<file path="src/rtl/ps2_pkg.sv">
// ps2_pkg: PS/2 keyboard command/response bytes, sequencer states and retry-target helper
package ps2_pkg;
  localparam logic [7:0] CMD_RESET     = 8'hFF;
  localparam logic [7:0] CMD_SET_LEDS  = 8'hED;
  localparam logic [7:0] CMD_TYPEMATIC = 8'hF3;
  localparam logic [7:0] RSP_ACK       = 8'hFA;
  localparam logic [7:0] RSP_RESEND    = 8'hFE;
  localparam logic [7:0] RSP_BAT_OK    = 8'hAA;
  localparam logic [7:0] RSP_BAT_ERR   = 8'hFC;
  typedef enum logic [3:0] {
    INIT_SEND, INIT_ACK, INIT_BAT, READY, CMD_SEND, CMD_ACK, ARG_SEND, ARG_ACK, FAIL
  } state_t;
  function automatic state_t send_of(input state_t s);
    return s inside {CMD_SEND, CMD_ACK} ? CMD_SEND : s inside {ARG_SEND, ARG_ACK} ? ARG_SEND : INIT_SEND;
  endfunction
endpackage

</file>
<file path="src/rtl/ps2_timeout_counter.sv">
// ps2_timeout_counter: down-counter (clk, reset, load/load_value, en) raising expired when it hits zero
module ps2_timeout_counter #(
  parameter int W = 8
) (
  input  logic         clk,
  input  logic         reset,
  input  logic         load,
  input  logic [W-1:0] load_value,
  input  logic         en,
  output logic         expired
);
  logic [W-1:0] count;
  always_ff @(posedge clk or posedge reset)
    if (reset) count <= '0;
    else if (load) count <= load_value;
    else if (en && !expired) count <= count - 1'b1;
  assign expired = count == '0;
endmodule

</file>
<file path="src/rtl/ps2_command_sequencer.sv">
// ps2_command_sequencer: keyboard init + LED/typematic command FSM; requests in, command/handshake to PS/2 core, scan bytes and status out
module ps2_command_sequencer
  import ps2_pkg::*;
#(
  parameter int RESP_TIMEOUT_CYCLES = 2_500_000,
  parameter int BAT_TIMEOUT_CYCLES  = 50_000_000,
  parameter int MAX_RETRIES         = 3
) (
  input  logic       clk,
  input  logic       reset,
  input  logic       init_start,
  input  logic       led_update,
  input  logic [2:0] led_state,
  input  logic       typematic_update,
  input  logic [7:0] typematic_rate,
  output logic [7:0] the_command,
  output logic       send_command,
  input  logic       command_was_sent,
  input  logic       command_error,
  input  logic [7:0] received_data,
  input  logic       received_data_en,
  output logic [7:0] scan_data,
  output logic       scan_valid,
  output logic       busy,
  output logic       kbd_ready,
  output logic       error
);
  localparam int TW = $clog2(BAT_TIMEOUT_CYCLES + 1);
  localparam int RW = MAX_RETRIES < 1 ? 1 : $clog2(MAX_RETRIES + 1);
  state_t state, state_n;
  logic [RW-1:0] retry_cnt, retry_n;
  logic init_req, init_req_n, led_pend, led_pend_n, typ_pend, typ_pend_n;
  logic [2:0] led_val, led_val_n;
  logic [7:0] typ_val, typ_val_n, cur_cmd, cmd_n, cur_arg, arg_n;
  logic is_ack, done, got_ack, got_rsd, got_bat_ok, got_bat_err, consumed, fail_evt, abort;
  logic expired, tmo_load, tmo_en;
  logic [TW-1:0] tmo_value;
  assign tmo_load  = state_n != state && state_n inside {INIT_ACK, INIT_BAT, CMD_ACK, ARG_ACK};
  assign tmo_value = state_n == INIT_BAT ? TW'(BAT_TIMEOUT_CYCLES) : TW'(RESP_TIMEOUT_CYCLES);
  assign tmo_en    = is_ack || state == INIT_BAT;
  ps2_timeout_counter #(.W(TW)) u_timeout (
    .clk(clk), .reset(reset), .load(tmo_load), .load_value(tmo_value), .en(tmo_en), .expired(expired)
  );
  always_comb begin
    is_ack = state inside {INIT_ACK, CMD_ACK, ARG_ACK};
    done = send_command && (command_was_sent || command_error);
    got_ack = is_ack && received_data_en && received_data == RSP_ACK;
    got_rsd = is_ack && received_data_en && received_data == RSP_RESEND;
    got_bat_ok = state == INIT_BAT && received_data_en && received_data == RSP_BAT_OK;
    got_bat_err = state == INIT_BAT && received_data_en && received_data == RSP_BAT_ERR;
    consumed = got_ack || got_rsd || got_bat_ok || got_bat_err;
    // error wins over was_sent when the core reports both in one cycle
    fail_evt = (send_command && command_error) || got_rsd || (is_ack && expired && !got_ack);
    // an in-flight byte is never cut off; the abort waits for the core to finish it
    abort = (init_start || init_req) && !(send_command && !done);
    state_n = state;
    retry_n = retry_cnt;
    init_req_n = init_req || init_start;
    led_pend_n = led_pend || led_update;
    led_val_n = led_update ? led_state : led_val;
    typ_pend_n = typ_pend || typematic_update;
    typ_val_n = typematic_update ? typematic_rate & 8'h7F : typ_val;
    cmd_n = cur_cmd;
    arg_n = cur_arg;
    if (abort) begin
      state_n = INIT_SEND;
      retry_n = '0;
      init_req_n = 1'b0;
      led_pend_n = 1'b0;
      typ_pend_n = 1'b0;
    end else if (fail_evt) begin
      state_n = retry_cnt == RW'(MAX_RETRIES) ? FAIL : send_of(state);
      retry_n = retry_cnt + 1'b1;
    end else if (done) begin
      state_n = state == INIT_SEND ? INIT_ACK : state == CMD_SEND ? CMD_ACK : ARG_ACK;
    end else if (got_ack) begin
      state_n = state == INIT_ACK ? INIT_BAT : state == CMD_ACK ? ARG_SEND : READY;
      retry_n = '0;
    end else if (got_bat_ok) begin
      state_n = READY;
    end else if (got_bat_err || (state == INIT_BAT && expired)) begin
      state_n = FAIL;
    end else if (state == READY && led_pend_n) begin
      state_n = CMD_SEND;
      cmd_n = CMD_SET_LEDS;
      arg_n = {5'b0, led_val_n};
      led_pend_n = 1'b0;
      retry_n = '0;
    end else if (state == READY && typ_pend_n) begin
      state_n = CMD_SEND;
      cmd_n = CMD_TYPEMATIC;
      arg_n = typ_val_n;
      typ_pend_n = 1'b0;
      retry_n = '0;
    end
  end
  always_ff @(posedge clk or posedge reset) begin
    if (reset) begin
      state <= INIT_SEND;
      retry_cnt <= '0;
      init_req <= 1'b0;
      led_pend <= 1'b0;
      led_val <= '0;
      typ_pend <= 1'b0;
      typ_val <= '0;
      cur_cmd <= '0;
      cur_arg <= '0;
      the_command <= '0;
      send_command <= 1'b0;
      scan_data <= '0;
      scan_valid <= 1'b0;
      busy <= 1'b0;
      kbd_ready <= 1'b0;
      error <= 1'b0;
    end else begin
      state <= state_n;
      retry_cnt <= retry_n;
      init_req <= init_req_n;
      led_pend <= led_pend_n;
      led_val <= led_val_n;
      typ_pend <= typ_pend_n;
      typ_val <= typ_val_n;
      cur_cmd <= cmd_n;
      cur_arg <= arg_n;
      // dropping for one cycle after any completion gives the core a clean request edge
      send_command <= state_n inside {INIT_SEND, CMD_SEND, ARG_SEND} && !done;
      the_command <= state_n == INIT_SEND ? CMD_RESET : state_n == CMD_SEND ? cmd_n :
                     state_n == ARG_SEND ? arg_n : the_command;
      busy <= !(state_n inside {READY, FAIL});
      kbd_ready <= state_n inside {READY, CMD_SEND, CMD_ACK, ARG_SEND, ARG_ACK};
      error <= state_n == FAIL;
      scan_valid <= received_data_en && !consumed;
      if (received_data_en && !consumed) scan_data <= received_data;
    end
  end
endmodule

</file>
<file path="config.mk">
export PLATFORM = asap7
export DESIGN_NAME = ps2_command_sequencer
export DESIGN_NICKNAME = d
export VERILOG_FILES = /design/src/rtl/ps2_pkg.sv /design/src/rtl/ps2_timeout_counter.sv /design/src/rtl/ps2_command_sequencer.sv
export SDC_FILE = /design/constraint.sdc
export NUM_CORES = 1
export LEC_CHECK = 0
export ABC_AREA = 1
export ABC_CLOCK_PERIOD_IN_PS = 970
export BUFFER_PORTS_ARGS = -buffer_cell BUFx3_ASAP7_75t_R
export CAP_MARGIN = 10
export CORE_ASPECT_RATIO = 1.75
export CORE_MARGIN = 1
export CORE_UTILIZATION = 60
export CORNER = WC
export DETAILED_ROUTE_END_ITERATION = 8
export HOLD_SLACK_MARGIN = 12.0
export PLACE_DENSITY = 0.82
export SKIP_LAST_GASP = 1
export SLEW_MARGIN = 30
export SYNTH_ARGS = -nofsm -noshare
export SYNTH_HDL_FRONTEND = slang
export SYNTH_SLANG_ARGS = --single-unit
</file>
<file path="constraint.sdc">
# times in ps, capacitances in fF
create_clock -name clk -period 970 [get_ports clk]
set_input_delay 194 -clock clk [delete_from_list [all_inputs] [get_ports clk]]
set_output_delay 194 -clock clk [all_outputs]
set_load 3 [all_outputs]
</file>
==> results of run 1 <==
how the worst max path moves through the flow:
| stage | endpoint | slack (ps) | cells past startpoint | start |
|---|---|---|---|---|
| 2_1_floorplan | u_timeout.count[15] | 218 | 16 | led_update |
| 3_3_place_gp | u_timeout.count[9] | 67 | 18 | received_data[0] |
| 3_5_place_dp | u_timeout.count[9] | 59 | 18 | received_data[0] |
| 4_1_cts | u_timeout.count[9] | 109 | 17 | u_timeout.count[20] |
| 5_1_grt | u_timeout.count[9] | 74 | 17 | u_timeout.count[20] |
| 6_report | u_timeout.count[9] | 110 | 17 | u_timeout.count[20] |
layer usage:
layer	up-vias	routed length, µm
M1	1975	-
M2	2791	401
M3	225	832
M4	48	72
M5	0	53
M6	0	0
M7	-	0
cells by family (layout without fill, tap and decap cells):
group	Yosys count	after routing	synth area share [%]
buffers and inverters	109	153	7.74
DFF	83	83	41.0
and+or+nand+nor	218	218	28.0
other	1	83	0.0569
AOI/OAI and AO/OA	136	136	18.8
xor gates and xnor gates	21	21	4.38
per-stage QoR:
step	instances	cell area (µm²)	hold slack, ps
after detailed placement	788	85.9	80.0
after global placement	788	85.9	80.4
after global routing	804	88.0	81.1
final	804	88.0	79.1
after floorplan	650	80.4	77.7
after CTS	804	88.0	79.7
cell usage after synthesis (all sizes together) (6+ instances only):
cell | count | area share, %
INV | 86 | 5.0
NAND3 | 18 | 3.8
OA21 | 20 | 2.7
DFFASRHQN | 83 | 41
AO21 | 51 | 5.8
AOI22 | 9 | 1.7
NAND2 | 70 | 8.7
OAI21 | 29 | 4.4
AOI21 | 19 | 2.9
AND2 | 26 | 3.0
BUF | 23 | 2.7
XOR2 | 17 | 3.5
AND3 | 17 | 1.9
OR3 | 6 | 0.68
NOR2 | 69 | 8.2
AND4 | 6 | 0.80
power groups by stage:
stage	Combinational, W	Clock, W	Sequential, W
2_1_floorplan	0.000190	0	0.000120
5_1_grt	0.000219	0.0000511	0.000123
3_3_place_gp	0.000206	0	0.000123
4_1_cts	0.000210	0.0000489	0.000122
6_report	0.000210	0.0000483	0.000122
3_5_place_dp	0.000209	0	0.000124
area by class of cell:
type                            instances  area (µm²)
Sequential cell                        83        31.5
Timing Repair Buffer                   51        4.42
Tie cell                               83        3.63
Clock inverter                          7        1.15
Fill cell                             677        37.9
Inverter                               86        3.88
Clock buffer                            9       0.919
Multi-Input combinational cell        375        39.4
Tap cell                              110        3.21
flip-flops by register name, summed over array words and instances, names as in the netlist:
register	cells
u_timeout.count	26
cur_arg	8
cur_cmd	8
scan_data	8
the_command	8
typ_val	8
state	4
led_val	3
retry_cnt	2
busy	1
error	1
init_req	1
kbd_ready	1
led_pend	1
scan_valid	1
send_command	1
typ_pend	1
==> results.tsv, run 1 <==
stage	metric	value	unit
critical_path	worstReg2RegEnd	u_timeout.count[9]	
critical_path	critPathKind	flip-flop to flip-flop	
sta	finalHoldViolCount	0	
critical_path	end_kind	flip-flop	
critical_path	worst_ep_arrival_time	951	ps
critical_path	path_delay_family	simple AND/OR/NAND/NOR gates	
critical_path	start_kind	flip-flop	
layout	diodes	0	
global_routing	grt_pass1_wl	2220	µm
yosys	yosysWarningCount	1	
critical_path	cpMostUsedCell	OAI21x1	
min_path	hp-class	flip-flop to flip-flop	
min_path	holdPathEnd	cur_cmd[7]	
power	p_sw_share	45.7	%
sta	drv_slew	0	
drt	routed_wl	1360	µm
cts	insertion_delay	97	ps
yosys	async_flop_share	100	%
yosys	ys.flop_type	DFFASRHQNx1	
power	pwr-share-seq	32.1	%
sta	min_period	860	ps
floorplan	die_x	10.6	µm
cts	post_cts_resized	0	
power	p_sw	0.000173	W
cts	cts_buffer_depth	2	
critical_path	cp_max_fo	16	
floorplan	dieArea	179	µm²
critical_path	cp_slowest_cell	DFFASRHQNx1	
yosys	synthCells	568	
drt	drtIter0Drc	101	
sta	finalSetupTns	0	ps
sta	rsz0062_at_grt	false	
yosys	avgSynthCellArea	0.135	µm²
cts	numCtsBuffers	9	
critical_path	slowest_delay	131	ps
drt	dr_total_vias	5039	
drt	wl_per_cell	1.69	µm
sta	finClkSkew	7.68	ps
floorplan	coreArea	126	µm²
layout	areaGrowthSynthToFinish	14.6	%
global_routing	grt_overflow	0	
critical_path	critical_path_buf_inv_count	3	
power	power_density	4310	mW/mm²
sta	slew_headroom	39.1	%
critical_path	rr_worst_depth	17	
yosys	yosysUniqueCellTypes	35	
cts	cts_tree	done	
global_routing	grtUsagem4	2.04	%
floorplan	start_util	61.0	%
power	p_total	0.000379	W
yosys	ys_seq_area_share	41.0	%
layout	layout_common_cells	DFFASRHQNx1, TIEHIx1, INVx1	
global_routing	grt_busiest_layer	M3	
global_routing	grt_max_degree	44	
power	p_clk_share	12.7	%
drt	drt_first_pass_iters	5	
floorplan	ioPinCount	48	
cts	cts.sinks	83	
floorplan	die_h	17.0	µm
critical_path	crit_required	1062	ps
power	intPower	0.000205	W
sta	finalSetupViolCount	0	
cts	clk_pin_slew	44	ps
flow_run	drv_cap	0	
cts	holdBufCountCts	0	
critical_path	path_cells	NAND2x1 > NOR2x1 > NAND2x1 > NOR2x1 > NAND2x2 > OAI21x1 > BUFx2 > NAND2x1 > OAI21x1 > OAI21x1 > NAND2x1 > OAI21x1 > OAI21x1 > BUFx3 > INVx1 > NOR2x1 > AO21x1	
global_routing	m2_usage	16.9	%
critical_path	r2r_start	u_timeout.count[20]	
placed_design	place_ws	59.4	ps
drt	drcViolationCount	0	
run_status	status	completed	
sta	finalCritPeriodShare	88.6	%
sta	clock.fmax	1.16	GHz
global_routing	gr-usage-all-layers	9.69	%
cts	htreeDepth	3	
min_path	hold_start	cur_cmd[7]	
placed_design	portBuffers	46	
layout	nNetsFinal	716	
drt	antenna_left	0	
drt	vias_per_cell	6.27	
global_routing	grt_pass1_vias	4962	
layout	drive_above_1_share	23.1	%
global_routing	m3_usage	24.1	%
cts	postCtsSetupRepairBufs	0	
yosys	synth.cell_area	76.8	µm²
sta	setup_ws	110	ps
power	combPwrFrac	55.2	%
sta	worst_pin_slew	195	ps
placed_design	hpwl	1090	µm
cts	clockRootBuffer	BUFx4	
min_path	whs_path_depth	1	
placed_design	place.gp.congestion	0.612	
power	leakage	825	nW
critical_path	rrSetupSlack	110	ps
power	ir_drop	1.93	mV
layout	utilization	69.9	%
floorplan	rows	55	
yosys	ys_ff_latch	83	
No activity file was read; power rests on OpenSTA's default activity.
==> run 2: changes to the inputs <==
CORE_ASPECT_RATIO = default   (was 1.75)
CORE_MARGIN = 1.5   (was 1)
==> results.tsv, run 2 (synthesis results as in run 1) <==
stage	metric	value	unit	change
power	ir_drop	3.10	mV	+60%
critical_path	path_delay_family	simple AND/OR/NAND/NOR gates		
cts	cts_buffer_depth	2		unchanged
drt	wl_m4	120	µm	+67%
critical_path	cp_slowest_cell	DFFASRHQNx1		
floorplan	coreArea	125	µm²	-0.76%
drt	route.m3.wl	686	µm	-18%
layout	seqCellArea	31.5	µm²	unchanged
layout	layout_common_cells	DFFASRHQNx1, TIEHIx1, INVx1		
drt	wl_per_cell	1.75	µm	+3.2%
placed_design	portBuffers	46		unchanged
drt	drcViolationCount	0		unchanged
drt	dr_total_vias	5075		+0.71%
power	p_sw_share	44.4	%	-1.3 points
global_routing	grt_pass1_wl	2280	µm	+2.5%
sta	worst_pin_slew	182	ps	-13.3 ps
cts	holdBufCountCts	0		unchanged
cts	clockRootBuffer	BUFx4		
cts	post_cts_resized	0		unchanged
critical_path	end_kind	flip-flop		
power	p_total	0.000380	W	about the same
sta	finalSetupViolCount	0		unchanged
critical_path	critPathKind	flip-flop to flip-flop		
power	p_clk_share	13.1	%	+0.4 points
drt	vias_per_cell	6.51		+3.9%
sta	drv_slew	0		unchanged
power	combPwrFrac	54.8	%	-0.4 points
power	leakage	843	nW	+2.2%
global_routing	gr-usage-all-layers	8.28	%	-1.4 points
layout	diodes	0		unchanged
cts	numCtsBuffers	9		unchanged
placed_design	hpwl	1050	µm	-4.1%
drt	drt_first_pass_iters	4		-1
min_path	hp-class	flip-flop to flip-flop		
floorplan	start_util	61.5	%	+0.47 points
cts	clk_pin_slew	39	ps	-5 ps
critical_path	start_kind	flip-flop		
drt	antenna_left	0		unchanged
sta	finalSetupTns	0	ps	unchanged
layout	drive_above_1_share	23.4	%	+0.33 points
floorplan	rows	41		-25%
layout	top_register	u_timeout.count		
cts	insertion_delay	97	ps	about the same
critical_path	worst_ep_arrival_time	937	ps	-15 ps
run_status	status	completed		
critical_path	cp_max_fo	29		+13
cts	cts_tree	done		
flow_run	drv_cap	0		unchanged
layout	areaGrowthSynthToFinish	14.1	%	
critical_path	crit_required	1037	ps	-25 ps
layout	multi_input_area	39.4	µm²	unchanged
power	power_density	4330	mW/mm²	+0.55%
floorplan	die_x	14.3	µm	+36%
global_routing	grt_pass1_vias	4841		-2.4%
cts	postCtsSetupRepairBufs	0		unchanged
layout	fill_cells	686		+1.3%
critical_path	path_cells	INVx2 > NOR2x1 > NOR2x1 > OAI21x1 > OAI21x1 > NOR2x1 > NAND2x1 > INVx2 > NAND2x1 > NAND2x1 > OAI21x1 > OAI21x1 > BUFx6f > NAND2x2 > OAI21x1 > NAND2x2		
sta	slew_headroom	43.2	%	+4.1 points
drt	drtIter0Drc	84		-17%
power	p_sw	0.000169	W	-2.7%
critical_path	cpMostUsedCell	OAI21x1		
sta	rsz0062_at_grt	false		
floorplan	ioPinCount	48		unchanged
global_routing	grt_overflow	0		unchanged
sta	finalCritPeriodShare	89.7	%	+1.0 points
power	pwr-share-seq	32.0	%	about the same
drt	routed_wl	1360	µm	unchanged
global_routing	grt_max_degree	32		-27%
sta	clock.fmax	1.15	GHz	-1.2%
sta	finClkSkew	7.25	ps	-0.421 ps
cts	htreeDepth	3		unchanged
floorplan	dieArea	205	µm²	+14%
layout	nNetsFinal	719		+0.42%
sta	finalHoldViolCount	0		unchanged
cts	cts.sinks	83		unchanged
drt	route.layer.m2.wl	512	µm	+28%
layout	largest_reg_flops	26		unchanged
critical_path	critical_path_buf_inv_count	3		unchanged
critical_path	slowest_delay	148	ps	+17 ps
floorplan	die_h	14.3	µm	-16%
placed_design	place.gp.congestion	0.561		-8.3%
sta	min_period	870	ps	+10.2 ps
power	intPower	0.000210	W	+2.4%
==> run 2: cell count changes in the layout (fill, tap and decap cells not counted), sizes merged <==
cell | previous run | this run
BUF | 60 | 65
CKINVDC | 2 | 0
==> run 2: layer usage <==
metal  vias up  track usage (%)  share of wire, %
M7           -                0                 0
M6           0                0                 0
M5           0             2.48               2.9
M4          39             2.42               8.8
M3         269             16.3                50
M2        2786             19.3                38
M1        1981                -                 -
==> run 2: layout make-up <==
type	instances	area share, %
flip-flops and latches	83	35.9
inverters	86	4.43
clock buffers	11	1.48
tie cells	83	4.14
clock inverters	5	0.483
multi-input cells	375	44.9
repair buffers	54	5.91
well taps	82	2.73
==> run 2: path summary, 6_finish.rpt <==
kind	slack [ps]	depth (start not counted)	startpoint	end
min in group asynchronous	106	2	reset	the_command[5]
worst max register to register	100	16	state[2]	u_timeout.count[15]
max in group asynchronous	686	5	reset	scan_data[1]
worst min register to register	80	1	cur_cmd[7]	cur_cmd[7]
worst min-delay path	80	1	cur_cmd[7]	cur_cmd[7]
worst max-delay path	100	16	state[2]	u_timeout.count[15]
==> run 2: power groups by stage <==
stage	Clock (W)	Combinational, W	Sequential [W]
2_1_floorplan	0	0.000190	0.000120
3_3_place_gp	0	0.000204	0.000123
3_5_place_dp	0	0.000208	0.000123
4_1_cts	0.0000505	0.000209	0.000122
5_1_grt	0.0000532	0.000219	0.000123
6_report	0.0000499	0.000208	0.000122
==> run 2: worst reg2reg max path: stages, from the launching register on <==
cell and delay, ps:
DFFASRHQNx1 148, INVx2 50, NOR2x1 36, NOR2x1 33, OAI21x1 28, OAI21x1 80, NOR2x1 56, NAND2x1 58
INVx2 41, NAND2x1 31, NAND2x1 18, OAI21x1 47, OAI21x1 47, BUFx6f 55, NAND2x2 56, OAI21x1 36
NAND2x2 21
==> run 2: metrics by stage <==
stage	util, %	area (µm²)	hold slack [ps]	worst slack (ps)	instances
global route	70.1	87.6	81.9	71.4	779
global placement	68.1	85.1	80.0	66.1	759
detailed placement	68.5	85.6	80.2	51.4	761
CTS	69.9	87.3	80.2	115	777
finish	70.1	87.6	80.0	100	779
floorplan	-	80.4	77.7	218	650
==> run 3: changes to the inputs <==
PLACE_DENSITY = 0.81   (was 0.82)
SYNTH_HIERARCHICAL = 1   (was default)
SYNTH_MINIMUM_KEEP_SIZE = 0   (was default)
==> results.tsv, run 3 <==
stage	metric	value	unit	change
run_status	status	completed		
yosys	yosysMostFrequentCell	NAND2x1		
layout	largest_reg_flops	26		unchanged
critical_path	cp_slowest_cell	DFFASRHQNx1		
sta	drv_slew	0		unchanged
yosys	synth_top_area_share	36.6	%	-4.4 points
global_routing	grt_pass1_wl	2560	µm	+12%
global_routing	grt_overflow	0		unchanged
placed_design	portBuffers	46		unchanged
min_path	hp-class	flip-flop to flip-flop		
drt	route.m3.wl	797	µm	+16%
critical_path	rrSetupSlack	42	ps	-58 ps
yosys	synth.cells.most_frequent	NAND2x1, INVx1, AOI21x1, DFFASRHQNx1, NOR2x1		
floorplan	coreArea	139	µm²	+11%
cts	postCtsSetupRepairBufs	0		unchanged
critical_path	cpMostUsedCell	NOR2x1		
sta	min_period	928	ps	+58.4 ps
drt	wl_m4	106	µm	-12%
critical_path	end_kind	flip-flop		
flow_run	drv_cap	0		unchanged
critical_path	start_kind	flip-flop		
critical_path	worstReg2RegEnd	u_timeout/count[1]		
drt	wl_per_cell	1.68	µm	-4.0%
cts	holdBufCountCts	0		unchanged
floorplan	die_x	15.0	µm	+4.6%
layout	fill_cells	724		+5.5%
floorplan	ioPinCount	48		unchanged
cts	clk_pin_slew	38	ps	about the same
sta	whs	79.7	ps	-0.299 ps
sta	finalSetupTns	0	ps	unchanged
critical_path	critPathKind	flip-flop to flip-flop		
global_routing	gr-usage-all-layers	8.49	%	+0.21 points
sta	finalCritPeriodShare	95.7	%	+6.0 points
critical_path	critical_path_buf_inv_count	4		+1
drt	antenna_left	0		unchanged
layout	layout.cells.non_filler	916		+18%
sta	slew_headroom	42.2	%	-1.1 points
floorplan	dieArea	224	µm²	+9.4%
floorplan	die_h	15.0	µm	+4.6%
cts	cts_buffer_depth	2		unchanged
layout	top_register	u_timeout/count		
placed_design	dpl_cell_area	96.4	µm²	+13%
placed_design	hpwl	1190	µm	+14%
power	power_density	5000	mW/mm²	+15%
sta	setup_ws	41.9	ps	-58.4 ps
layout	layout_common_cells	NAND2x1, INVx1, TIEHIx1		
layout	diodes	0		unchanged
yosys	ys.flop_type	DFFASRHQNx1		
yosys	ys_ff_latch	83		unchanged
critical_path	slowest_delay	120	ps	-28 ps
cts	cts.sinks	83		unchanged
power	leakage	999	nW	+19%
sta	finalSetupViolCount	0		unchanged
global_routing	grt_max_degree	38		+19%
sta	worst_pin_slew	185	ps	+3.36 ps
sta	finalHoldViolCount	0		unchanged
yosys	synth.cell_area	86.0	µm²	+12%
min_path	whs_path_depth	1		unchanged
power	ir_drop	2.06	mV	-34%
sta	rsz0062_at_grt	false		
yosys	yosys.area.top_type	DFFASRHQNx1		
critical_path	path_delay_family	simple AND/OR/NAND/NOR gates		
layout	final_common_cell	NAND2x1		
layout	nNetsFinal	852		+18%
placed_design	dp_cells	894		+17%
cts	post_cts_resized	0		unchanged
yosys	yosysUniqueCellTypes	32		-8.6%
drt	drtIter0Drc	80		-4.8%
critical_path	worst_ep_arrival_time	991	ps	+54 ps
layout	areaGrowthSynthToFinish	15.3	%	
cts	htreeDepth	3		unchanged
drt	route.layer.m2.wl	594	µm	+16%
yosys	ys_top_cells_by_area	DFFASRHQNx1, AOI21x1, NAND2x1, NOR2x1, OAI21x1		
min_path	hold_start	cur_cmd[5]		
cts	cts_tree	done		
global_routing	grt_pass1_vias	5576		+15%
critical_path	r2r_start	u_timeout/count[12]		
critical_path	path_cells	NAND2x1 > NOR2x1 > NAND2x1 > NOR2x2 > NAND3x1 > NOR2x1 > INVx1 > NOR3x1 > INVx1 > NOR2x1 > NOR2x2 > NAND2x1 > OAI21x1 > AND2x4 > XOR2x2 > AOI21x1 > NOR2x1 > INVx1 > BUFx6f > OA21x2 > AOI22x1 > OAI21x1		
yosys	avgSynthCellArea	0.129	µm²	-4.8%
critical_path	cp_max_fo	6		-79%
cts	clockRootBuffer	BUFx4		
yosys	synthCells	668		+18%
critical_path	rr_worst_depth	22		+6
sta	clock.fmax	1.08	GHz	-6.3%
yosys	yosysWarningCount	33		+32
sta	finClkSkew	6.63	ps	-0.624 ps
layout	fin_area	99.1	µm²	+13%
yosys	ys_seq_area_share	36.6	%	-4.4 points
layout	multi_input_area	47.5	µm²	+21%
drt	drt_first_pass_iters	3		-1
floorplan	start_util	62.1	%	+0.60 points
placed_design	place.gp.congestion	0.534		-4.7%
placed_design	place_ws	51.1	ps	-0.232 ps
cts	insertion_delay	95	ps	about the same
drt	drcViolationCount	0		unchanged
layout	drive_above_1_share	22.2	%	-1.2 points
drt	vias_per_cell	6.51		about the same
critical_path	crit_required	1033	ps	-4 ps
min_path	holdPathEnd	cur_cmd[5]		
drt	routed_wl	1540	µm	+13%
drt	dr_total_vias	5964		+18%
cts	numCtsBuffers	9		unchanged
floorplan	rows	43		+4.9%
yosys	async_flop_share	100	%	unchanged
layout	seqCellArea	31.5	µm²	unchanged
run 3: final cells by class:
cell class              instances  share of cell area (%)
flip-flops and latches         83                    31.7
clock buffers                  13                    1.69
multi-input cells             459                    48.0
clock inverters                 3                   0.515
repair buffers                 78                    6.84
well taps                      86                    2.53
inverters                      97                    4.44
tie cells                      97                    4.28
run 3: power breakdown:
group	internal [W]	switching, W
combinational	0.000118	0.000199
clock	0.0000268	0.0000285
sequential	0.000103	0.0000191
total	0.000247	0.000247
run 3: worst max-delay path by stage:
stage | from | end | slack, ps | cells past startpoint
2_1_floorplan | u_timeout/count[0] | u_timeout/count[7] | 57 | 24
3_3_place_gp | u_timeout/count[12] | u_timeout/count[1] | 64 | 22
3_5_place_dp | u_timeout/count[12] | u_timeout/count[1] | 51 | 22
4_1_cts | u_timeout/count[12] | u_timeout/count[1] | 46 | 22
5_1_grt | u_timeout/count[12] | u_timeout/count[22] | 6 | 22
6_report | u_timeout/count[12] | u_timeout/count[1] | 42 | 22
run 3: logic make-up after synthesis:
logic type,share of synthesized area [%]
AO/OA/AOI/OAI,24.2
XOR/XNOR,1.12
buffers and inverters,7.98
flip-flops,36.6
other,0.153
AND/OR/NAND/NOR,29.9
run 3: metal layers:
metal / up-vias / track usage, % / share of wire, %
M7: - / 0 / 0
M6: 0 / 0 / 0
M5: 0 / 2.38 / 2.4
M4: 35 / 1.58 / 6.9
M3: 270 / 17.6 / 52
M2: 3324 / 19.7 / 39
M1: 2335 / - / -
run 3: stage by stage:
step	power, W	util, %
floorplan	0.000401	-
CTS	0.000492	71.1
finish	0.000495	71.5
detailed placement	0.000438	69.5
global placement	0.000430	69.3
global route	0.000516	71.5
